This design was run with modified .lib files in place of the original ASAP7 PDK's. Gate delays, capacitances and power were changed (see the excerpt below), so these are not the results of the original ASAP7. The PDK's .lef, .gds and wire RC files are unchanged.

### src/rtl/decode_queue_stage.sv
// Instruction queue (circular buffer) followed by an RV32I decoder and a registered decode bundle.
// Optional macro RV32M_EN enables decoding of the RV32M multiply/divide encodings.
module decode_queue_stage #(
    parameter int DEPTH    = 4,
    parameter int PC_WIDTH = 32
) (
    input  logic                  clk,
    input  logic                  resetb,
    input  logic                  flush,
    input  logic                  in_valid,
    output logic                  in_ready,
    input  logic [31:0]           in_inst,
    input  logic [PC_WIDTH-1:0]   in_pc,
    output logic                  out_valid,
    input  logic                  out_ready,
    output logic [31:0]           out_inst,
    output logic [PC_WIDTH-1:0]   out_pc,
    output logic [31:0]           out_imm,
    output logic [4:0]            out_rs1,
    output logic [4:0]            out_rs2,
    output logic [4:0]            out_rd,
    output logic [4:0]            out_alu_op,
    output logic                  out_alu_signed,
    output logic                  out_op1_pc,
    output logic                  out_op2_imm,
    output logic                  out_regwrite,
    output logic                  out_jump,
    output logic                  out_jr,
    output logic                  out_br,
    output logic                  out_load,
    output logic                  out_store,
    output logic                  out_mret,
    output logic [1:0]            out_mem_size,
    output logic                  out_mem_signed,
    output logic [1:0]            out_csr_op,
    output logic                  out_csr_imm,
    output logic                  out_exc,
    output logic [3:0]            out_exc_cause,
    output logic [$clog2(DEPTH):0] occupancy
);
    localparam int AW = $clog2(DEPTH);
    localparam logic [AW:0] FULL = (AW+1)'(DEPTH);

    typedef struct packed {
        logic [31:0] imm;
        logic [4:0]  rs1;
        logic [4:0]  rs2;
        logic [4:0]  rd;
        logic [4:0]  alu_op;
        logic        alu_signed;
        logic        op1_pc;
        logic        op2_imm;
        logic        regwrite;
        logic        jump;
        logic        jr;
        logic        br;
        logic        load;
        logic        store;
        logic        mret;
        logic [1:0]  mem_size;
        logic        mem_signed;
        logic [1:0]  csr_op;
        logic        csr_imm;
        logic        exc;
        logic [3:0]  exc_cause;
    } dec_t;

    logic [31:0]         inst_mem [DEPTH];
    logic [PC_WIDTH-1:0] pc_mem   [DEPTH];
    logic [AW-1:0]       wr_ptr, rd_ptr;
    logic [AW:0]         count;
    logic                push, pop, ill;
    logic [31:0]         h;
    logic [2:0]          f3;
    logic [6:0]          f7;
    dec_t                d, out_q;

    // Both sides use valid/ready: a transfer happens on a rising edge where valid and ready are
    // both high. in_ready depends only on occupancy, so a pop never frees a slot for the same edge.
    assign in_ready  = (count < FULL);
    assign push      = in_valid && in_ready;
    assign pop       = (count != '0) && (!out_valid || out_ready);
    assign occupancy = count;

    always_ff @(posedge clk) begin
        if (push && !flush) begin
            inst_mem[wr_ptr] <= in_inst;
            pc_mem[wr_ptr]   <= in_pc;
        end
    end

    always_ff @(posedge clk) begin
        if (!resetb || flush) begin
            wr_ptr <= '0;
            rd_ptr <= '0;
            count  <= '0;
        end else begin
            if (push) wr_ptr <= wr_ptr + 1'b1;
            if (pop)  rd_ptr <= rd_ptr + 1'b1;
            case ({push, pop})
                2'b10:   count <= count + 1'b1;
                2'b01:   count <= count - 1'b1;
                default: count <= count;
            endcase
        end
    end

    function automatic logic [4:0] alu_of(input logic [2:0] fn, input logic alt);
        case (fn)
            3'b000:  alu_of = alt ? 5'd1 : 5'd0;
            3'b001:  alu_of = 5'd2;
            3'b010:  alu_of = 5'd3;
            3'b011:  alu_of = 5'd3;
            3'b100:  alu_of = 5'd4;
            3'b101:  alu_of = alt ? 5'd6 : 5'd5;
            3'b110:  alu_of = 5'd7;
            default: alu_of = 5'd8;
        endcase
    endfunction

    assign h  = inst_mem[rd_ptr];
    assign f3 = h[14:12];
    assign f7 = h[31:25];

    always_comb begin
        d            = '0;
        ill          = 1'b0;
        d.rs1        = h[19:15];
        d.rs2        = h[24:20];
        d.rd         = h[11:7];
        d.alu_signed = 1'b1;
        if (h[1:0] != 2'b11) begin
            ill = 1'b1;
        end else begin
            case (h[6:2])
                5'b00100: begin
                    d.regwrite   = 1'b1;
                    d.op2_imm    = 1'b1;
                    d.alu_op     = alu_of(f3, (f3 == 3'b101) && h[30]);
                    d.alu_signed = (f3 != 3'b011);
                    if (f3 == 3'b001 || f3 == 3'b101) d.imm = {27'd0, h[24:20]};
                    else                              d.imm = {{20{h[31]}}, h[31:20]};
                end
                5'b01101: begin
                    d.regwrite = 1'b1;
                    d.op2_imm  = 1'b1;
                    d.rs1      = 5'd0;
                    d.imm      = {h[31:12], 12'd0};
                end
                5'b00101: begin
                    d.regwrite = 1'b1;
                    d.op1_pc   = 1'b1;
                    d.op2_imm  = 1'b1;
                    d.imm      = {h[31:12], 12'd0};
                end
                5'b01100: begin
                    d.regwrite   = 1'b1;
                    d.alu_signed = (f3 != 3'b011);
                    if (f7 == 7'b0000000 ||
                        (f7 == 7'b0100000 && (f3 == 3'b000 || f3 == 3'b101)))
                        d.alu_op = alu_of(f3, h[30]);
`ifdef RV32M_EN
                    else if (f7 == 7'b0000001)
                        d.alu_op = 5'd9 + {2'b00, f3};
`endif
                    else
                        ill = 1'b1;
                end
                5'b11011: begin
                    d.regwrite = 1'b1;
                    d.jump     = 1'b1;
                    d.imm      = {{11{h[31]}}, h[31], h[19:12], h[20], h[30:21], 1'b0};
                end
                5'b11001: begin
                    d.regwrite = 1'b1;
                    d.jr       = 1'b1;
                    d.op2_imm  = 1'b1;
                    d.imm      = {{20{h[31]}}, h[31:20]};
                end
                5'b11000: begin
                    d.br  = 1'b1;
                    d.imm = {{19{h[31]}}, h[31], h[7], h[30:25], h[11:8], 1'b0};
                    ill   = (f3 == 3'b010) || (f3 == 3'b011);
                end
                5'b00000: begin
                    d.regwrite   = 1'b1;
                    d.load       = 1'b1;
                    d.op2_imm    = 1'b1;
                    d.imm        = {{20{h[31]}}, h[31:20]};
                    d.mem_size   = f3[1:0];
                    d.mem_signed = !f3[2];
                    ill          = (f3 == 3'b011) || (f3 == 3'b110) || (f3 == 3'b111);
                end
                5'b01000: begin
                    d.store    = 1'b1;
                    d.op2_imm  = 1'b1;
                    d.imm      = {{20{h[31]}}, h[31:25], h[11:7]};
                    d.mem_size = f3[1:0];
                    ill        = (f3[2] || f3[1:0] == 2'b11);
                end
                5'b00011: ;
                5'b11100: begin
                    if (f3 == 3'b000) begin
                        if (h == 32'h0000_0073) begin
                            d.exc       = 1'b1;
                            d.exc_cause = 4'd11;
                        end else if (h == 32'h0010_0073) begin
                            d.exc       = 1'b1;
                            d.exc_cause = 4'd3;
                        end else if (h == 32'h3020_0073) begin
                            d.mret = 1'b1;
                        end else begin
                            ill = 1'b1;
                        end
                    end else if (f3 == 3'b100) begin
                        ill = 1'b1;
                    end else begin
                        d.csr_op   = f3[1:0];
                        d.csr_imm  = f3[2];
                        d.regwrite = 1'b1;
                        d.imm      = {20'd0, h[31:20]};
                    end
                end
                default: ill = 1'b1;
            endcase
        end
        if (ill) begin
            d.exc       = 1'b1;
            d.exc_cause = 4'd2;
        end
        // A faulting instruction must not leave any side effect behind in later stages.
        if (d.exc) begin
            d.regwrite   = 1'b0;
            d.store      = 1'b0;
            d.load       = 1'b0;
            d.br         = 1'b0;
            d.jump       = 1'b0;
            d.jr         = 1'b0;
            d.mret       = 1'b0;
            d.op1_pc     = 1'b0;
            d.op2_imm    = 1'b0;
            d.mem_size   = 2'd0;
            d.mem_signed = 1'b0;
            d.csr_op     = 2'd0;
            d.csr_imm    = 1'b0;
        end
    end

    always_ff @(posedge clk) begin
        if (!resetb) begin
            out_valid <= 1'b0;
            out_q     <= '0;
            out_inst  <= '0;
            out_pc    <= '0;
        end else if (flush) begin
            out_valid <= 1'b0;
        end else if (pop) begin
            out_valid <= 1'b1;
            out_q     <= d;
            out_inst  <= h;
            out_pc    <= pc_mem[rd_ptr];
        end else if (out_ready) begin
            out_valid <= 1'b0;
        end
    end

    assign out_imm        = out_q.imm;
    assign out_rs1        = out_q.rs1;
    assign out_rs2        = out_q.rs2;
    assign out_rd         = out_q.rd;
    assign out_alu_op     = out_q.alu_op;
    assign out_alu_signed = out_q.alu_signed;
    assign out_op1_pc     = out_q.op1_pc;
    assign out_op2_imm    = out_q.op2_imm;
    assign out_regwrite   = out_q.regwrite;
    assign out_jump       = out_q.jump;
    assign out_jr         = out_q.jr;
    assign out_br         = out_q.br;
    assign out_load       = out_q.load;
    assign out_store      = out_q.store;
    assign out_mret       = out_q.mret;
    assign out_mem_size   = out_q.mem_size;
    assign out_mem_signed = out_q.mem_signed;
    assign out_csr_op     = out_q.csr_op;
    assign out_csr_imm    = out_q.csr_imm;
    assign out_exc        = out_q.exc;
    assign out_exc_cause  = out_q.exc_cause;
endmodule

### config.mk
export PLATFORM = asap7
export DESIGN_NAME = decode_queue_stage
export DESIGN_NICKNAME = d
export VERILOG_FILES = /design/src/rtl/decode_queue_stage.sv
export SDC_FILE = /design/constraint.sdc
export NUM_CORES = 1
export LEC_CHECK = 0
export BC_NLDM_LIB_FILES = /design/modified/asap7sc7p5t_AO_RVT_FF_nldm_211120.lib /design/modified/asap7sc7p5t_INVBUF_RVT_FF_nldm_220122.lib /design/modified/asap7sc7p5t_OA_RVT_FF_nldm_211120.lib /design/modified/asap7sc7p5t_SIMPLE_RVT_FF_nldm_211120.lib /design/modified/asap7sc7p5t_SEQ_RVT_FF_nldm_220123.lib
export CORE_MARGIN = 1.5
export CORE_UTILIZATION = 60
export CORNER = BC
export CTS_CLUSTER_DIAMETER = 5
export DETAILED_ROUTE_END_ITERATION = 10
export DONT_BUFFER_PORTS = 1
export GPL_TIMING_DRIVEN = 0
export PLACE_DENSITY = 0.86
export SLEW_MARGIN = 20
export SYNTH_ARGS = -nofsm -noshare
export SYNTH_HDL_FRONTEND = slang
export SYNTH_SLANG_ARGS = --single-unit
export TNS_END_PERCENT = 1
### constraint.sdc
# times in ps, capacitances in fF
create_clock -name clk -period 1065 [get_ports clk]
set_input_delay 53.25 -clock clk [delete_from_list [all_inputs] [get_ports clk]]
set_output_delay 53.25 -clock clk [all_outputs]
set_load 0.5 [all_outputs]
### asap7_excerpts/config.mk
# From asap7/config.mk (excerpt)
# The design's config.mk overrides what is set with ?=.
export DONT_USE_CELLS          = *x1p*_ASAP7* *xp*_ASAP7*
export DONT_USE_CELLS          += SDF* ICG*
export PLACE_DENSITY ?= 0.60
export MIN_ROUTING_LAYER       ?= M2
export MIN_CLK_ROUTING_LAYER   ?= M4
export MAX_ROUTING_LAYER       ?= M7
### asap7_excerpts/tech.lef
# From asap7/lef/asap7_tech_1x_201209.lef (excerpt)
LAYER M2
  TYPE ROUTING ;
  DIRECTION HORIZONTAL ;
  WIDTH 0.018 ;
  PITCH 0.045 0.036 ;
END M2
LAYER M3
  TYPE ROUTING ;
  DIRECTION VERTICAL ;
  PITCH 0.036 ;
  WIDTH 0.018 ;
END M3
LAYER M4
  TYPE ROUTING ;
  DIRECTION HORIZONTAL ;
  PITCH 0.048 ;
  WIDTH 0.024 ;
END M4
LAYER M5
  TYPE ROUTING ;
  DIRECTION VERTICAL ;
  PITCH 0.048 ;
  WIDTH 0.024 ;
END M5
LAYER M6
  TYPE ROUTING ;
  DIRECTION HORIZONTAL ;
  PITCH 0.064 ;
  WIDTH 0.032 ;
END M6
LAYER M7
  TYPE ROUTING ;
  DIRECTION VERTICAL ;
  PITCH 0.064 ;
  WIDTH 0.032 ;
  TYPE ROUTING ;
  DIRECTION VERTICAL ;
END M7
# From asap7/lef/asap7sc7p5t_28_R_1x_220121a.lef (excerpt)
SITE asap7sc7p5t
  CLASS CORE ;
  SIZE 0.054 BY 0.270 ;
END asap7sc7p5t
### asap7_excerpts/setRC.tcl
# From asap7/setRC.tcl (excerpt)
# kohm/um and fF/um, for estimates until the routed wires are extracted.
set_layer_rc -layer M2 -resistance 4.62311E-02 -capacitance 1.84542E-01
set_layer_rc -layer M3 -resistance 3.63251E-02 -capacitance 1.53955E-01
set_layer_rc -layer M4 -resistance 2.03083E-02 -capacitance 1.89434E-01
set_layer_rc -layer M5 -resistance 1.93005E-02 -capacitance 1.71593E-01
set_layer_rc -layer M6 -resistance 1.18619E-02 -capacitance 1.76146E-01
set_layer_rc -layer M7 -resistance 1.25311E-02 -capacitance 1.47030E-01
set_wire_rc -signal -resistance 3.23151E-02 -capacitance 1.73323E-01
set_wire_rc -clock -resistance 5.13971E-02 -capacitance 1.44549E-01
### asap7_excerpts/modified/cells.lib
/* Modified .lib (not the original ASAP7 values) */
/* Excerpt of the modified library that the flow read. Cells: for some kinds of gate, the type with
   the most instances after synthesis (run 1). Some cells of the worst setup path after layout (run
   1) are included. Delay tables are given for some arcs of that path, cut to the rows and columns
   near its slews and loads. Where several tables fit an arc's edges, the slowest sets its delay;
   tables that set no delay on this path are left out. Further tables are examples, with their first
   few index points only. All files have the units and conditions of the first. Other cells,
   attributes and tables are omitted. */
/* /design/modified/asap7sc7p5t_AO_RVT_FF_nldm_211120.lib (modified) */
library (asap7sc7p5t_AO_RVT_FF_nldm_211120) {
  delay_model : table_lookup;
  capacitive_load_unit (1,ff);
  leakage_power_unit : "1pW";
  time_unit : "1ps";
  voltage_unit : "1V";
  nom_voltage : 0.77;
  lu_table_template (delay_template_7x7_x1) {
    variable_1 : input_net_transition;
    variable_2 : total_output_net_capacitance;
  }
  power_lut_template (power_template_7x7_x1) {
    variable_1 : input_transition_time;
    variable_2 : total_output_net_capacitance;
  }
  cell (AO21x1_ASAP7_75t_R) {
    area : 0.08748;
    leakage_power () {
      value : 48.3889;
    }
    pin (Y) {
      direction : output;
      function : "(A1 * A2) + (B)";
      timing () {
        related_pin : "B";
        timing_sense : positive_unate;
        timing_type : combinational;
        when : "(!A1 * A2)";
        cell_fall (delay_template_7x7_x1) {
          index_1 ("10, 20");
          index_2 ("2.88, 5.76");
          values ( \
            "37.2926, 49.0021", \
            "40.8975, 52.6126" \
          );
        }
      }
      internal_power () {
        related_pin : "B";
        when : "(!A1 * !A2)";
        rise_power (power_template_7x7_x1) {
          index_1 ("5, 10, 20");
          index_2 ("0.72, 1.44");
          values ( \
            "0.135774, 0.142161", \
            "0.129254, 0.13451", \
            "0.125437, 0.130202" \
          );
        }
      }
    }
    pin (A1) {
      direction : input;
      capacitance : 0.663409;
    }
    pin (A2) {
      direction : input;
      capacitance : 0.678565;
    }
    pin (B) {
      direction : input;
      capacitance : 0.678875;
    }
  }
}
/* /design/modified/asap7sc7p5t_INVBUF_RVT_FF_nldm_220122.lib (modified) */
library (asap7sc7p5t_INVBUF_RVT_FF_nldm_211120) {
  lu_table_template (delay_template_7x7_x1) {
    variable_1 : input_net_transition;
    variable_2 : total_output_net_capacitance;
  }
  cell (BUFx2_ASAP7_75t_R) {
    area : 0.0729;
    leakage_power () {
      value : 55.6663;
    }
    pin (Y) {
      direction : output;
      function : "A";
    }
    pin (A) {
      direction : input;
      capacitance : 0.703991;
    }
  }
  cell (BUFx6f_ASAP7_75t_R) {
    area : 0.1458;
    pin (Y) {
      direction : output;
      function : "A";
      timing () {
        related_pin : "A";
        timing_sense : positive_unate;
        timing_type : combinational;
        cell_rise (delay_template_7x7_x1) {
          index_1 ("20, 40");
          index_2 ("5.76, 11.52");
          values ( \
            "17.6801, 20.7217", \
            "21.342, 24.4599" \
          );
        }
      }
    }
    pin (A) {
      direction : input;
      capacitance : 1.62646;
    }
  }
  cell (INVx1_ASAP7_75t_R) {
    area : 0.04374;
    leakage_power () {
      value : 23.4837;
    }
    pin (Y) {
      direction : output;
      function : "!A";
    }
    pin (A) {
      direction : input;
      capacitance : 0.957202;
    }
  }
  cell (INVx3_ASAP7_75t_R) {
    area : 0.0729;
    pin (Y) {
      direction : output;
      function : "!A";
      timing () {
        related_pin : "A";
        timing_sense : negative_unate;
        timing_type : combinational;
        cell_fall (delay_template_7x7_x1) {
          index_1 ("80, 160, 320");
          index_2 ("5.76, 11.52, 23.04");
          values ( \
            "28.6646, 42.5024, 63.2971", \
            "35.9078, 54.5732, 82.6406", \
            "43.8392, 68.6121, 106.537" \
          );
        }
      }
    }
    pin (A) {
      direction : input;
      capacitance : 2.74323;
    }
  }
}
/* /design/modified/asap7sc7p5t_OA_RVT_FF_nldm_211120.lib (modified) */
library (asap7sc7p5t_OA_RVT_FF_nldm_211120) {
  lu_table_template (delay_template_7x7_x1) {
    variable_1 : input_net_transition;
    variable_2 : total_output_net_capacitance;
  }
  cell (OA211x2_ASAP7_75t_R) {
    area : 0.11664;
    leakage_power () {
      value : 65.922;
    }
    pin (Y) {
      direction : output;
      function : "(A1 * B * C) + (A2 * B * C)";
      timing () {
        related_pin : "C";
        timing_sense : positive_unate;
        timing_type : combinational;
        when : "(A1 * A2 * B)";
        cell_fall (delay_template_7x7_x1) {
          index_1 ("20, 40");
          index_2 ("1.44, 2.88");
          values ( \
            "35.1464, 38.3613", \
            "42.9506, 46.1677" \
          );
        }
      }
    }
    pin (A1) {
      direction : input;
      capacitance : 0.568224;
    }
    pin (A2) {
      direction : input;
      capacitance : 0.59894;
    }
    pin (B) {
      direction : input;
      capacitance : 0.458868;
    }
    pin (C) {
      direction : input;
      capacitance : 0.469624;
    }
  }
}
/* /design/modified/asap7sc7p5t_SIMPLE_RVT_FF_nldm_211120.lib (modified) */
library (asap7sc7p5t_SIMPLE_RVT_FF_nldm_250407) {
  lu_table_template (delay_template_7x7) {
    variable_1 : input_net_transition;
    variable_2 : total_output_net_capacitance;
  }
  power_lut_template (power_template_7x7) {
    variable_1 : input_transition_time;
    variable_2 : total_output_net_capacitance;
  }
  cell (AND2x2_ASAP7_75t_R) {
    area : 0.08748;
    cell_leakage_power : 51.1781;
    leakage_power () {
      value : 51.1781;
    }
    pin (Y) {
      direction : output;
      function : "(A * B)";
    }
    pin (A) {
      direction : input;
      capacitance : 0.537251;
    }
    pin (B) {
      direction : input;
      capacitance : 0.54816;
    }
  }
  cell (AND3x2_ASAP7_75t_R) {
    area : 0.10206;
    pin (Y) {
      direction : output;
      function : "(A * B * C)";
      timing () {
        related_pin : "A";
        timing_sense : positive_unate;
        timing_type : combinational;
        cell_rise (delay_template_7x7) {
          index_1 ("20, 40, 80");
          index_2 ("1.44, 2.88, 5.76, 11.52");
          values ( \
            "26.2511, 29.4536, 34.7863, 44.0626", \
            "31.1205, 34.3815, 39.8206, 49.1701", \
            "37.8795, 41.1491, 46.5395, 55.9611" \
          );
        }
      }
    }
    pin (A) {
      direction : input;
      capacitance : 0.62142;
    }
    pin (B) {
      direction : input;
      capacitance : 0.581718;
    }
    pin (C) {
      direction : input;
      capacitance : 0.613242;
    }
  }
  cell (NAND2x1_ASAP7_75t_R) {
    area : 0.08748;
    cell_leakage_power : 32.13;
    leakage_power () {
      value : 32.13;
    }
    pin (Y) {
      direction : output;
      function : "(!A) + (!B)";
      timing () {
        related_pin : "B";
        timing_sense : negative_unate;
        timing_type : combinational;
        cell_rise (delay_template_7x7) {
          index_1 ("20, 40, 80");
          index_2 ("0.72, 1.44");
          values ( \
            "16.5762, 21.186", \
            "21.994, 28.0335", \
            "30.1118, 38.0642" \
          );
        }
      }
    }
    pin (A) {
      direction : input;
      capacitance : 1.00345;
    }
    pin (B) {
      direction : input;
      capacitance : 1.00491;
    }
  }
  cell (NOR2x1_ASAP7_75t_R) {
    area : 0.08748;
    cell_leakage_power : 22.4777;
    leakage_power () {
      value : 22.4777;
    }
    pin (Y) {
      direction : output;
      function : "(!A * !B)";
      timing () {
        related_pin : "A";
        timing_sense : negative_unate;
        timing_type : combinational;
        cell_rise (delay_template_7x7) {
          index_1 ("5, 10");
          index_2 ("0.72, 1.44, 2.88");
          values ( \
            "10.228, 13.0756, 18.6453", \
            "12.0652, 15.0037, 20.6012" \
          );
        }
      }
      internal_power () {
        related_pin : "B";
        rise_power (power_template_7x7) {
          index_1 ("5, 10, 20");
          index_2 ("0.72, 1.44, 2.88");
          values ( \
            "0.897477, 0.918217, 0.934899", \
            "0.874417, 0.891617, 0.914284", \
            "0.870342, 0.879069, 0.893525" \
          );
        }
      }
    }
    pin (A) {
      direction : input;
      capacitance : 1.27464;
    }
    pin (B) {
      direction : input;
      capacitance : 1.2919;
    }
  }
  cell (OR3x1_ASAP7_75t_R) {
    area : 0.08748;
    cell_leakage_power : 57.5173;
    leakage_power () {
      value : 57.5173;
    }
    pin (Y) {
      direction : output;
      function : "(A) + (B) + (C)";
    }
    pin (A) {
      direction : input;
      capacitance : 0.882488;
    }
    pin (B) {
      direction : input;
      capacitance : 0.827802;
    }
    pin (C) {
      direction : input;
      capacitance : 0.872462;
    }
  }
  cell (OR5x1_ASAP7_75t_R) {
    area : 0.11664;
    pin (Y) {
      direction : output;
      function : "(A) + (B) + (C) + (D) + (E)";
      timing () {
        related_pin : "B";
        timing_sense : positive_unate;
        timing_type : combinational;
        cell_fall (delay_template_7x7) {
          index_1 ("40, 80");
          index_2 ("0.72, 1.44");
          values ( \
            "56.9057, 62.1808", \
            "67.1434, 72.5101" \
          );
        }
      }
    }
    pin (A) {
      direction : input;
      capacitance : 0.765909;
    }
    pin (B) {
      direction : input;
      capacitance : 0.705345;
    }
    pin (C) {
      direction : input;
      capacitance : 0.70264;
    }
    pin (D) {
      direction : input;
      capacitance : 0.703188;
    }
    pin (E) {
      direction : input;
      capacitance : 0.758226;
    }
  }
  cell (TIELOx1_ASAP7_75t_R) {
    area : 0.04374;
    cell_leakage_power : 0.668569;
    leakage_power () {
      value : 0.668569;
    }
    pin (L) {
      direction : output;
      function : "0";
    }
  }
  cell (XNOR2x2_ASAP7_75t_R) {
    area : 0.16038;
    cell_leakage_power : 91.0754;
    leakage_power () {
      value : 91.0754;
    }
    pin (Y) {
      direction : output;
      function : "(A * B) + (!A * !B)";
      timing () {
        related_pin : "A";
        timing_sense : non_unate;
        timing_type : combinational;
        cell_rise (delay_template_7x7) {
          index_1 ("5, 10");
          index_2 ("1.44, 2.88, 5.76");
          values ( \
            "18.4544, 20.4724, 24.0954", \
            "19.4827, 21.5055, 25.1249" \
          );
        }
      }
    }
    pin (A) {
      direction : input;
      capacitance : 1.21211;
    }
    pin (B) {
      direction : input;
      capacitance : 1.13606;
    }
  }
}
/* /design/modified/asap7sc7p5t_SEQ_RVT_FF_nldm_220123.lib (modified) */
library (asap7sc7p5t_SEQ_RVT_FF_nldm_220123) {
  lu_table_template (delay_template_7x7) {
    variable_1 : input_net_transition;
    variable_2 : total_output_net_capacitance;
  }
  power_lut_template (passive_power_template_7x1) {
    variable_1 : input_transition_time;
  }
  cell (DFFHQNx1_ASAP7_75t_R) {
    area : 0.2916;
    leakage_power () {
      value : 93.4328;
    }
    pin (QN) {
      direction : output;
      function : "IQN";
      timing () {
        related_pin : "CLK";
        timing_sense : non_unate;
        timing_type : rising_edge;
        cell_rise (delay_template_7x7) {
          index_1 ("10, 20, 40");
          index_2 ("5.76, 11.52");
          values ( \
            "65.4474, 85.0923", \
            "68.6202, 88.2473", \
            "73.1822, 92.809" \
          );
        }
      }
    }
    pin (CLK) {
      direction : input;
      capacitance : 0.678613;
      internal_power () {
        when : "(!D * !QN)";
        fall_power (passive_power_template_7x1) {
          index_1 ("5, 10");
          values ( \
            "0.744537, 0.738527" \
          );
        }
      }
    }
    pin (D) {
      direction : input;
      capacitance : 0.807755;
    }
    ff (IQN,IQNN) {
      clocked_on : "CLK";
      next_state : "!D";
    }
  }
}
The following results are with the modified .lib, not the original.
# The excerpt's cells in the synthesized netlist (run 1)
[synth_cell_usage]
columns = ["lib_cell", "n", "total_area_um2"]
rows = [
  ["DFFHQNx1", 390, 113.724],
  ["AO21x1", 276, 24.144],
  ["NOR2x1", 276, 24.144],
  ["INVx1", 249, 10.891],
  ["OA211x2", 179, 20.879],
  ["NAND2x1", 144, 12.597],
  ["BUFx2", 139, 10.133],
  ["OR3x1", 50, 4.374],
  ["AND2x2", 48, 4.199],
  ["XNOR2x2", 6, 0.962],
  ["BUFx6f", 5, 0.729],
  ["OR5x1", 4, 0.467],
  ["AND3x2", 1, 0.102],
  ["INVx3", 1, 0.073],
  ["TIELOx1", 1, 0.044],
  ["types not in the excerpt (26)", 211, 25.413],
  ["all cells", 1980, 252.876],
]

# Cell delays on the worst setup path of the routed design (run 1)
# With extracted wires. A load is pins plus wire; the timer also models wire resistance, so a delay can differ from the table's value at that load.
[layout_launch]
path_type = "register -> register"
launch_clk_at_ps = 85.0
[layout_arcs]
columns = ["lib_cell", "arc", "edges", "input_wire_delay_ps", "in_slew_ps", "fanout", "output_load_fF", "cell_delay_ps", "t_out_ps"]
rows = [
  ["DFFHQNx1", "CLK to QN", "rise to rise", 0.0, 15.1, 8, 10.32, 81.3, 166.2],
  ["INVx3", "A to Y", "rise to fall", 1.9, 88.3, 6, 6.20, 30.3, 198.3],
  ["BUFx2", "A to Y", "fall to fall", 0.7, 42.0, 10, 9.11, 34.2, 233.2],
  ["OA211x2", "C to Y", "fall to fall", 1.3, 29.5, 1, 0.93, 37.7, 272.2],
  ["AO21x1", "B to Y", "fall to fall", 0.1, 10.9, 4, 5.07, 45.6, 317.9],
  ["OR4x1", "B to Y", "fall to fall", 1.2, 50.7, 4, 4.87, 74.7, 393.7],
  ["OR5x1", "B to Y", "fall to fall", 0.5, 53.5, 1, 1.09, 63.1, 457.3],
  ["NAND2x1", "B to Y", "fall to rise", 0.1, 22.9, 1, 0.76, 17.6, 475.0],
  ["AND3x2", "A to Y", "rise to rise", 0.1, 20.9, 4, 4.40, 32.2, 507.3],
  ["BUFx6f", "A to Y", "rise to rise", 0.4, 22.1, 10, 9.14, 19.3, 527.0],
  ["AO33x2", "B1 to Y", "rise to rise", 1.9, 15.2, 1, 0.86, 38.5, 567.4],
]
[layout_capture]
arrival_time_ps = 567.4
required_time_ps = 1135.1
setup_slack_ps = 567.6

The following results are with the modified .lib, not the original.
==> results_dict.tcl, run 1 <==
set metrics [dict create \
    status "completed" \
    hp-start "in_inst[18]" \
    antennaDiodeCount 0 \
    drc 0 \
    setup_ws_ps 568 \
    endpoint_kind "flop" \
    grt_pass1_vias 17200 \
    start_util_pct 61.0 \
    cp_max_fo 10 \
    grt_pass1_wl_um 9490 \
    placementRows 75 \
    cts_buffers 46 \
    htree_levels 2 \
    wire_per_inst_um 2.64 \
    finish.instance_area_um2 283 \
    drive_above_1_share_pct 33.0 \
    finalSetupViolCount 0 \
    fmax_ghz 2.01 \
    finalHoldWorstSlack_ps 5.66 \
    path_class "flop to flop" \
    synth_compound_area_share_pct 24.7 \
    cts.sinks 390 \
    cpPeakStageDelay_ps 81 \
    dp_hpwl_um 4620 \
    peakVddDrop_uv 2110 \
    hold_path_class "input port to flop" \
    cts_resized 0 \
    crit_chain "INVx3, BUFx2, OA211x2, AO21x1, OR4x1, OR5x1, NAND2x1, AND3x2, BUFx6f, AO33x2" \
    grt_use_m3_pct 25.9 \
    cp_data_arrival_time_ps 567 \
    yosys.area_share.simple_pct 20.9 \
    clock-root-buffer "BUFx4" \
    vias 19100 \
    finalMaxSlewViolations 0 \
    die_area_um2 554 \
    syn_area_um2 253 \
    reg2reg_depth 10 \
    syn_inst 1980 \
    synth_comb_area_leader "compound AO/OA/AOI/OAI gates" \
    avgSynthCellArea_um2 0.128 \
    port_buffers 0 \
    cts_buffer_depth 3 \
    final_nets 2294 \
    path_depth 10 \
    ant_nets 0 \
    dpl_worst_slack_ps 578 \
    core-area_um2 414 \
    finalCritPeriodShare_pct 46.7 \
    dieHeight_um 23.5 \
    hold_depth 3 \
    reg2reg_slack_ps 568 \
    multi_input_area_um2 116 \
    clk_pin_slew_ps 16 \
    cp-start-kind "flop" \
    grt_use_m4_pct 4.55 \
    cp_slowest_cell "DFFHQNx1" \
    cts_tree "done" \
    timing.final.crit_period_ps 497 \
    num_io_pins 211 \
    required_ps 1135 \
    max_slew.worst_pin.slew_ps 98.9 \
    dr.pass1.iters 4 \
    clock_latency_ps 87 \
    synthAdderAreaFrac_pct 0 \
    die_w_um 23.5 \
    grt_busiest_layer "M2" \
    finClkSkew_ps 7.31 \
    synth_cell_type_count 41 \
    drtIter0Drc 472 \
    regToRegEndpoint "out_csr_op[1]" \
    track_usage_pct 13.4 \
    yosysSeqAreaShare_pct 45.0 \
    grt_max_degree 13 \
    power.leakage_nw 108 \
    routed_wl_um 6370 \
    synth_warnings 1 \
    wl_m4_um 1080 \
    rsz0062_at_grt "false" \
    dpl_cell_area_um2 257 \
    relSlewSlack_pct 69.1 \
    setup-tns-final_ps 0 \
    ys_ff_latch 390 \
    overflow 0 \
    m2_usage_pct 30.9 \
    viasPerCell 7.91 \
    hold_path_end "inst_mem[3][18]" \
    place_congestion 0.632 \
    area_delta_synth_final_pct 11.8 \
    seq_area_um2 114 \
    synth-xor-area-share_pct 0.381 \
    critPathBufInv 3 \
    hold_viol 0 \
    fill_cells 1979 \
    wl_m3_um 2880 \
    powerDensity_mw_per_mm2 5930 \
    cpLargestDelayFamily "simple AND/OR/NAND/NOR gates" \
    cts_setup_buffers 0 \
    wl_m2_um 2110 \
    maxCapViolations 0 \
]
-- cell type report --
| cell class | count | share of cell area, % |
|---|---|---|
| Clock buffer | 70 | 3.68 |
| Clock inverter | 12 | 0.299 |
| Sequential cell | 390 | 40.2 |
| Multi-Input combinational cell | 1184 | 41.0 |
| Tap cell | 150 | 1.55 |
| Inverter | 251 | 3.91 |
| Timing Repair Buffer | 196 | 5.05 |
| Tie cell | 2 | 0.0309 |
| Buffer | 154 | 4.23 |
-- where the power goes --
part / internal (mW) / leakage (nW) / switching, mW / total, mW
Clock: 0.299 / 5.97 / 0.251 / 0.550
Combinational: 0.218 / 65.5 / 0.159 / 0.377
Sequential: 0.686 / 36.4 / 0.0648 / 0.751
Total: 1.20 / 108 / 0.474 / 1.68
-- through the flow --
step | utilization [%] | instances | power [mW]
after floorplan | - | 1981 | 1.06
after global placement | 62.1 | 2131 | 1.10
after detailed placement | 62.1 | 2131 | 1.10
after CTS | 68.2 | 2409 | 1.67
after global routing | 68.2 | 2409 | 1.71
final | 68.2 | 2409 | 1.68
-- cell usage after synthesis --
cell | instances | area share (%)
AO22x2 | 1 | 0.058
NAND2x1 | 144 | 5.0
AND3x1 | 20 | 0.69
BUFx4f | 2 | 0.092
OAI22x1 | 13 | 0.75
AOI221x1 | 1 | 0.081
AO21x1 | 276 | 9.5
AOI21x1 | 9 | 0.42
OR4x1 | 8 | 0.32
OAI21x1 | 13 | 0.60
AO32x1 | 31 | 1.4
AND2x2 | 48 | 1.7
AND3x2 | 1 | 0.040
TIELOx1 | 1 | 0.017
INVx1 | 249 | 4.3
OA21x2 | 29 | 1.2
AND4x1 | 9 | 0.36
OR3x1 | 50 | 1.7
AO33x2 | 4 | 0.23
AO221x1 | 3 | 0.17
OA211x2 | 179 | 8.3
INVx4 | 1 | 0.035
XNOR2x2 | 6 | 0.38
BUFx6f | 5 | 0.29
NOR2x1 | 276 | 9.5
AO211x2 | 13 | 1.2
AO22x1 | 1 | 0.052
AO21x2 | 1 | 0.040
AO32x2 | 4 | 0.21
BUFx3 | 7 | 0.24
AND5x1 | 10 | 0.46
OR5x1 | 4 | 0.18
OA31x2 | 2 | 0.17
INVx3 | 1 | 0.029
NAND3x1 | 2 | 0.13
AOI211x1 | 3 | 0.21
OR2x2 | 22 | 0.76
BUFx12f | 1 | 0.10
DFFHQNx1 | 390 | 45
AO221x2 | 1 | 0.063
BUFx2 | 139 | 4.0
-- kinds of logic after synthesis --
family,after synthesis
simple gates,594
compound gates,584
xor+xnor,6
buf+inv,405
flops,390
other cells,1
-- worst max path at each step --
stage,end,slack [ps]
after floorplan,out_csr_op[1],635
after global placement,out_csr_op[1],580
after detailed placement,out_csr_op[1],578
after CTS,out_csr_op[1],574
after global routing,out_jump,561
final,out_csr_op[1],568
-- worst register-to-register path, stage delays in order, from the launching register on --
cell and delay [ps]:
DFFHQNx1 81, INVx3 32, BUFx2 35, OA211x2 39
AO21x1 46, OR4x1 76, OR5x1 64, NAND2x1 18
AND3x2 32, BUFx6f 20, AO33x2 40
-- cells in the final DEF, fill, tap and decap left out, types with 10 or more instances in the layout --
cell      Yosys  layout
AO32x1       31      31
DFFHQNx1    390     390
AND2x2       48      48
NAND2x1     144     144
AND5x1       10      10
NOR2x1      276     276
OR2x2        22      22
OA211x2     179     179
OA21x2       29      29
OAI22x1      13      13
AND3x1       20      20
OR3x1        50      50
BUFx2       139     348
AO21x1      276     276
BUFx8         0      44
INVx1       249     249
OAI21x1      13      13
AO211x2      13      13
-- timing repair --
item                                    4_1_cts  5_1_grt
endpoints found under the setup margin        0        0
endpoints found under the hold margin       265        0
hold buffers                                196        0
-- sequential cells by signal, summed over array words and instances, names as in the netlist, 2 cells and up, named ones only --
| name | count |
|---|---|
| out_pc | 32 |
| occupancy | 3 |
| out_exc_cause | 3 |
| out_rs1 | 5 |
| pc_mem | 128 |
| out_imm | 32 |
| out_inst | 32 |
| inst_mem | 128 |
| out_mem_size | 2 |
| rd_ptr | 2 |
| wr_ptr | 2 |
| out_alu_op | 4 |
| out_csr_op | 2 |
-- layer usage --
metal  part of all wire (%)  vias to the layer above
M4                       17                      259
M1                        -                     7091
M6                        0                        0
M7                        0                        -
M5                      4.7                        2
M2                       33                     9962
M3                       45                     1753
No activity file was read; power rests on OpenSTA's default activity.
==> run 2, diff against run 1 <==
--- a/config.mk
+++ b/config.mk
@@ -7,7 +7,7 @@
 export LEC_CHECK = 0
 export BC_NLDM_LIB_FILES = /design/modified/asap7sc7p5t_AO_RVT_FF_nldm_211120.lib /design/modified/asap7sc7p5t_INVBUF_RVT_FF_nldm_220122.lib /design/modified/asap7sc7p5t_OA_RVT_FF_nldm_211120.lib /design/modified/asap7sc7p5t_SIMPLE_RVT_FF_nldm_211120.lib /design/modified/asap7sc7p5t_SEQ_RVT_FF_nldm_220123.lib
 export CORE_MARGIN = 1.5
-export CORE_UTILIZATION = 60
+export CORE_UTILIZATION = 57
 export CORNER = BC
 export CTS_CLUSTER_DIAMETER = 5
 export DETAILED_ROUTE_END_ITERATION = 10
==> constraint.sdc (replaced) <==
# times in ps, capacitances in fF
create_clock -name clk -period 410 [get_ports clk]
set_input_delay 20.5 -clock clk [delete_from_list [all_inputs] [get_ports clk]]
set_output_delay 20.5 -clock clk [all_outputs]
set_load 0.5 [all_outputs]
The following results are with the modified .lib, not the original.
==> run 2 against run 1 <==
Effect of this change: the flow now finishes with violations (setup timing); critical path type unchanged; sequential power rose to 2.6 times the previous value; clock power rose to 2.6 times the previous value; combinational power rose to 3.0 times the previous value; critical endpoint is now out_jump.
==> results_dict.tcl, run 2 (synthesized netlist as in run 1, its figures left out) <==
set metrics [dict create \
    max_slew.worst_pin.slew_ps 95.7 \
    rsz0062_at_grt "true" \
    finClkSkew_ps 8.95 \
    die_area_um2 579 \
    finalCritPeriodShare_pct 109 \
    layout_commonest_cell "BUFx2" \
    hold_viol 0 \
    placementRows 77 \
    grt_max_degree 14 \
    relSlewSlack_pct 70.1 \
    powerDensity_mw_per_mm2 14800 \
    wire_per_inst_um 2.71 \
    finalHoldWorstSlack_ps 3.61 \
    final_cell_count_no_fill 2708 \
    grt_pass1_vias 19200 \
    cp_max_fo 6 \
    finalMaxSlewViolations 0 \
    fill_cells 1758 \
    setup_ws_ps -35.9 \
    core-area_um2 437 \
    power.leakage_nw 120 \
    area_delta_synth_final_pct 21.3 \
    finalSetupViolCount 46 \
    hold_path_class "input port to flop" \
    track_usage_pct 14.3 \
    hp-start "out_ready" \
    cts_buffers 47 \
    cts_tree "done" \
    drive_above_1_share_pct 41.2 \
    peakVddDrop_uv 5940 \
    seq_area_um2 114 \
    grt_pass1_wl_um 10600 \
    vias 21300 \
    dp_hpwl_um 4680 \
    routed_wl_um 7330 \
    overflow 0 \
    final_nets 2595 \
    dpl_cell_area_um2 258 \
    dieHeight_um 24.1 \
    mostFrequentLayoutCells "BUFx2 (601), DFFHQNx1 (389), NOR2x1 (275), AO21x1 (270), INVx1 (249)" \
    cp_data_arrival_time_ps 517 \
    cts_buffer_depth 3 \
    top_regs "inst_mem x128, pc_mem x128" \
    status "finished, violations left" \
    htree_levels 2 \
    maxCapViolations 0 \
    drc 0 \
    clock-root-buffer "BUFx4" \
    ant_nets 0 \
    required_ps 481 \
    finish.instance_area_um2 307 \
    endpoint_kind "flop" \
    numPlacedInstances 2135 \
    place_congestion 0.629 \
    clock_latency_ps 91 \
    timing.final.crit_period_ps 446 \
    multi_input_area_um2 117 \
    num_io_pins 211 \
    antennaDiodeCount 0 \
    path_class "flop to flop" \
    die_w_um 24.1 \
    violations "setup timing" \
    port_buffers 0 \
    drtIter0Drc 538 \
    start_util_pct 57.9 \
    dr.pass1.iters 6 \
    cp-start-kind "flop" \
    fmax_ghz 2.24 \
    viasPerCell 7.88 \
    clk_pin_slew_ps 15 \
    cts.sinks 390 \
]
run 2: changes by cell type in the layout (fill, tap and decap cells not counted), moves of 6 or more:
cell    delta
AO21x1     -6
AO21x2     +6
BUFx2    +253
BUFx3     +27
BUFx6f    +10
INVx2      -6
run 2: critical path, cell delays in order (launching register included):
cell and delay (ps):
DFFHQNx1 57, BUFx6f 24, BUFx4f 21, NAND2x1 12, OA211x2 33, OR4x1 52
OR5x1 62, OR5x1 57, NAND2x1 21, AND3x4 29, BUFx6f 16, AO32x2 36
run 2: cell type report:
class                   instances  share of cell area [%]
clock buffers                  63                    3.22
flip-flops and latches        390                    37.1
well taps                     154                    1.46
tie cells                       2                  0.0285
multi-input cells            1184                    38.0
repair buffers                496                    12.0
inverters                     251                    3.60
clock inverters                14                   0.399
plain buffers                 154                    4.16
run 2: metrics by stage:
step | TNS (ps) | worst slack (ps) | utilization [%] | power, mW
after floorplan | -38.7 | -4.44 | - | 2.77
after global placement | -1937 | -56.8 | 59.0 | 2.85
after detailed placement | -2136 | -60.9 | 59.0 | 2.86
after CTS | -972 | -37.7 | 69.5 | 4.46
after global routing | -1465 | -44.3 | 70.2 | 4.61
final | -1119 | -35.9 | 70.2 | 4.54
run 2: final timing paths:
kind | end | slack, ps | cells after the start
hold / removal | out_valid | 4 | 5
setup reg to reg | out_jump | -36 | 11
setup / recovery | out_jump | -36 | 11
hold reg to reg | out_rs1[0] | 62 | 2
run 2: power breakdown:
group | internal (mW) | switching, mW
registers | 1.78 | 0.178
logic | 0.670 | 0.468
clock network | 0.757 | 0.690
run 2: repair_timing:
item,4_1_cts,5_1_grt
setup buffers,14,16
pin swaps,16,27
setup endpoints to repair,56,54
hold endpoints to repair,326,65
resized for setup,22,13
hold buffers,446,17
gates cloned,2,1
run 2: layer usage:
metal	up-vias	track usage (%)	routed length, um
M1	7687	-	-
M2	11000	30.5	2150
M3	2298	29.4	3580
M4	322	5.16	1240
M5	4	4.62	361
M6	2	0	0
M7	-	0	1
==> run 3, diff against run 2 <==
--- a/config.mk
+++ b/config.mk
@@ -13,7 +13,7 @@
 export DETAILED_ROUTE_END_ITERATION = 10
 export DONT_BUFFER_PORTS = 1
 export GPL_TIMING_DRIVEN = 0
-export PLACE_DENSITY = 0.86
+export PLACE_DENSITY = 0.79
 export SLEW_MARGIN = 20
 export SYNTH_ARGS = -nofsm -noshare
 export SYNTH_HDL_FRONTEND = slang
The following results are with the modified .lib, not the original.
==> run 3 against run 2 <==
Effect of this change: maximum frequency up 1.3%; the flow still finishes with violations (setup timing); setup slack improved by 5.6 ps; critical path depth decreased by 2; global-route usage fell by 0.51 points; flip-flop and latch count stayed put; via count down 3.4%; non-clock buffer count is 5 lower; critical path type unchanged; clock-buffer cell count grew 11; sequential share of layout area decreased by 0.097 points.
==> results_dict.tcl, run 3 (synthesized netlist as in run 1, its figures left out) <==
set metrics [dict create \
    num_io_pins 211 \
    place_congestion 0.615 \
    placementRows 77 \
    power.share.clock_pct 33.2 \
    power.leakage_nw 121 \
    clock_latency_ps 88 \
    finClkSkew_ps 8.60 \
    hold_viol 0 \
    clk_pin_slew_ps 15 \
    routed_wl_um 6930 \
    dieHeight_um 24.1 \
    area_delta_synth_final_pct 21.6 \
    cp_max_fo 10 \
    endpoint_kind "flop" \
    finalSetupViolCount 46 \
    grt_pass1_wl_um 10200 \
    status "finished, violations left" \
    layout_commonest_cell "BUFx2" \
    drive_above_1_share_pct 41.2 \
    viasPerCell 7.61 \
    antennaDiodeCount 0 \
    rsz0062_at_grt "true" \
    final_nets 2589 \
    switching_share_pct 27.7 \
    required_ps 478 \
    pwr-share-comb_pct 24.4 \
    critPathBufInv 2 \
    cp_data_arrival_time_ps 508 \
    setup-tns-final_ps -816 \
    start_util_pct 57.9 \
    wl_m3_um 3220 \
    drtIter0Drc 449 \
    top_regs "inst_mem x128, pc_mem x128" \
    setup_ws_ps -30.3 \
    p_int_mw 3.33 \
    mostFrequentLayoutCells "BUFx2 (607), DFFHQNx1 (389), NOR2x1 (275), AO21x1 (270), INVx1 (249)" \
    timing.final.crit_period_ps 440 \
    die_w_um 24.1 \
    htree_levels 2 \
    drc 0 \
    maxCapViolations 0 \
    p_switching_mw 1.27 \
    powerDensity_mw_per_mm2 15000 \
    grt_pass1_vias 18600 \
    track_usage_pct 13.7 \
    clock-root-buffer "BUFx4" \
    wl_m2_um 2350 \
    ant_nets 0 \
    fmax_ghz 2.27 \
    path_class "flop to flop" \
    cp-start-kind "flop" \
    port_buffers 0 \
    max_slew.worst_pin.slew_ps 95.1 \
    dp_hpwl_um 4720 \
    cpMostUsedCell "OR5x1" \
    peakVddDrop_uv 6080 \
    finalMaxSlewViolations 0 \
    finalCritPeriodShare_pct 107 \
    wire_per_inst_um 2.56 \
    violations "setup timing" \
    vias 20600 \
    relSlewSlack_pct 70.3 \
    cp_slowest_cell "OR5x1" \
    hold_path_class "input port to flop" \
    cts.sinks 390 \
    overflow 0 \
    dpl_worst_slack_ps -62.1 \
    core-area_um2 437 \
    cts_buffer_depth 3 \
    reg2reg_slack_ps -30 \
    grt_max_degree 13 \
    die_area_um2 579 \
    cpLargestDelayFamily "simple AND/OR/NAND/NOR gates" \
    cts_tree "done" \
    final_cell_count_no_fill 2708 \
    cpPeakStageDelay_ps 66 \
    cts_buffers 46 \
    seqPwrFrac_pct 42.4 \
    dr.pass1.iters 4 \
    wl_m4_um 1050 \
    numPlacedInstances 2135 \
    crit_chain "BUFx2, OA211x2, OR4x1, OR5x1, OR5x1, NAND2x1, AND3x4, BUFx6f, AO33x2" \
]
## run 3: cell count changes in the layout (fill, tap and decap cells not counted), sizes merged
cell  delta
BUF      +6
INV      -6
## run 3: power groups by stage
| stage | Sequential (mW) | Clock, mW | Combinational [mW] |
|---|---|---|---|
| 6_report | 1.95 | 1.53 | 1.12 |
| 4_1_cts | 1.95 | 1.53 | 1.09 |
| 5_1_grt | 1.96 | 1.57 | 1.16 |
| 3_3_place_gp | 1.99 | 0 | 0.856 |
| 3_5_place_dp | 2.00 | 0 | 0.865 |
| 2_1_floorplan | 1.98 | 0 | 0.784 |
## run 3: metal layers
layer  track usage [%]  vias to the layer above
M4                4.56                      252
M7                   0                        -
M3                27.1                     1820
M2                31.5                    10900
M5                4.16                        2
M1                   -                     7681
M6                   0                        0
## run 3: worst reg2reg max path, delay by kind of cell, from the launching register on
family / cells / stage delay, ps
and+or+nand+nor: 5 / 223
AOI/OAI and AO/OA: 2 / 81
DFF: 1 / 66
buffers and inverters: 2 / 53
## run 3: through the flow
step	hold slack (ps)	power (mW)	util (%)	cell area, um2
after floorplan	32.0	2.77	-	253
after global placement	32.4	2.85	59.0	258
after detailed placement	32.7	2.86	59.0	258
after CTS	0.00704	4.56	70.1	306
after global routing	0.514	4.69	70.4	307
final	4.22	4.60	70.4	307
## run 3: area by class of cell
| class | instances | area (um2) |
|---|---|---|
| Buffer | 154 | 12.8 |
| Clock buffer | 74 | 11.6 |
| Clock inverter | 8 | 0.583 |
| Fill cell | 2051 | 129 |
| Inverter | 251 | 11.1 |
| Multi-Input combinational cell | 1184 | 116 |
| Sequential cell | 390 | 114 |
| Tap cell | 154 | 4.49 |
| Tie cell | 2 | 0.0875 |
| Timing Repair Buffer | 491 | 36.6 |
## run 3: worst paths after layout
check | cells after the start | to | from
setup / recovery | 9 | out_csr_op[1] | flop
setup reg to reg | 9 | out_csr_op[1] | flop
hold reg to reg | 2 | out_rs1[0] | out_rs1[0]
hold / removal | 5 | pc_mem[0][0] | in_pc[0]
## run 3: repair_timing
action                                  in CTS  in global routing
endpoints found under the setup margin      53                 53
pin swaps                                   26                 13
hold endpoints to repair                   299                 13
hold buffers                               448                  8
gates cloned                                 4                  2
setup buffers                               23                  6
gates resized for setup                     31                  4
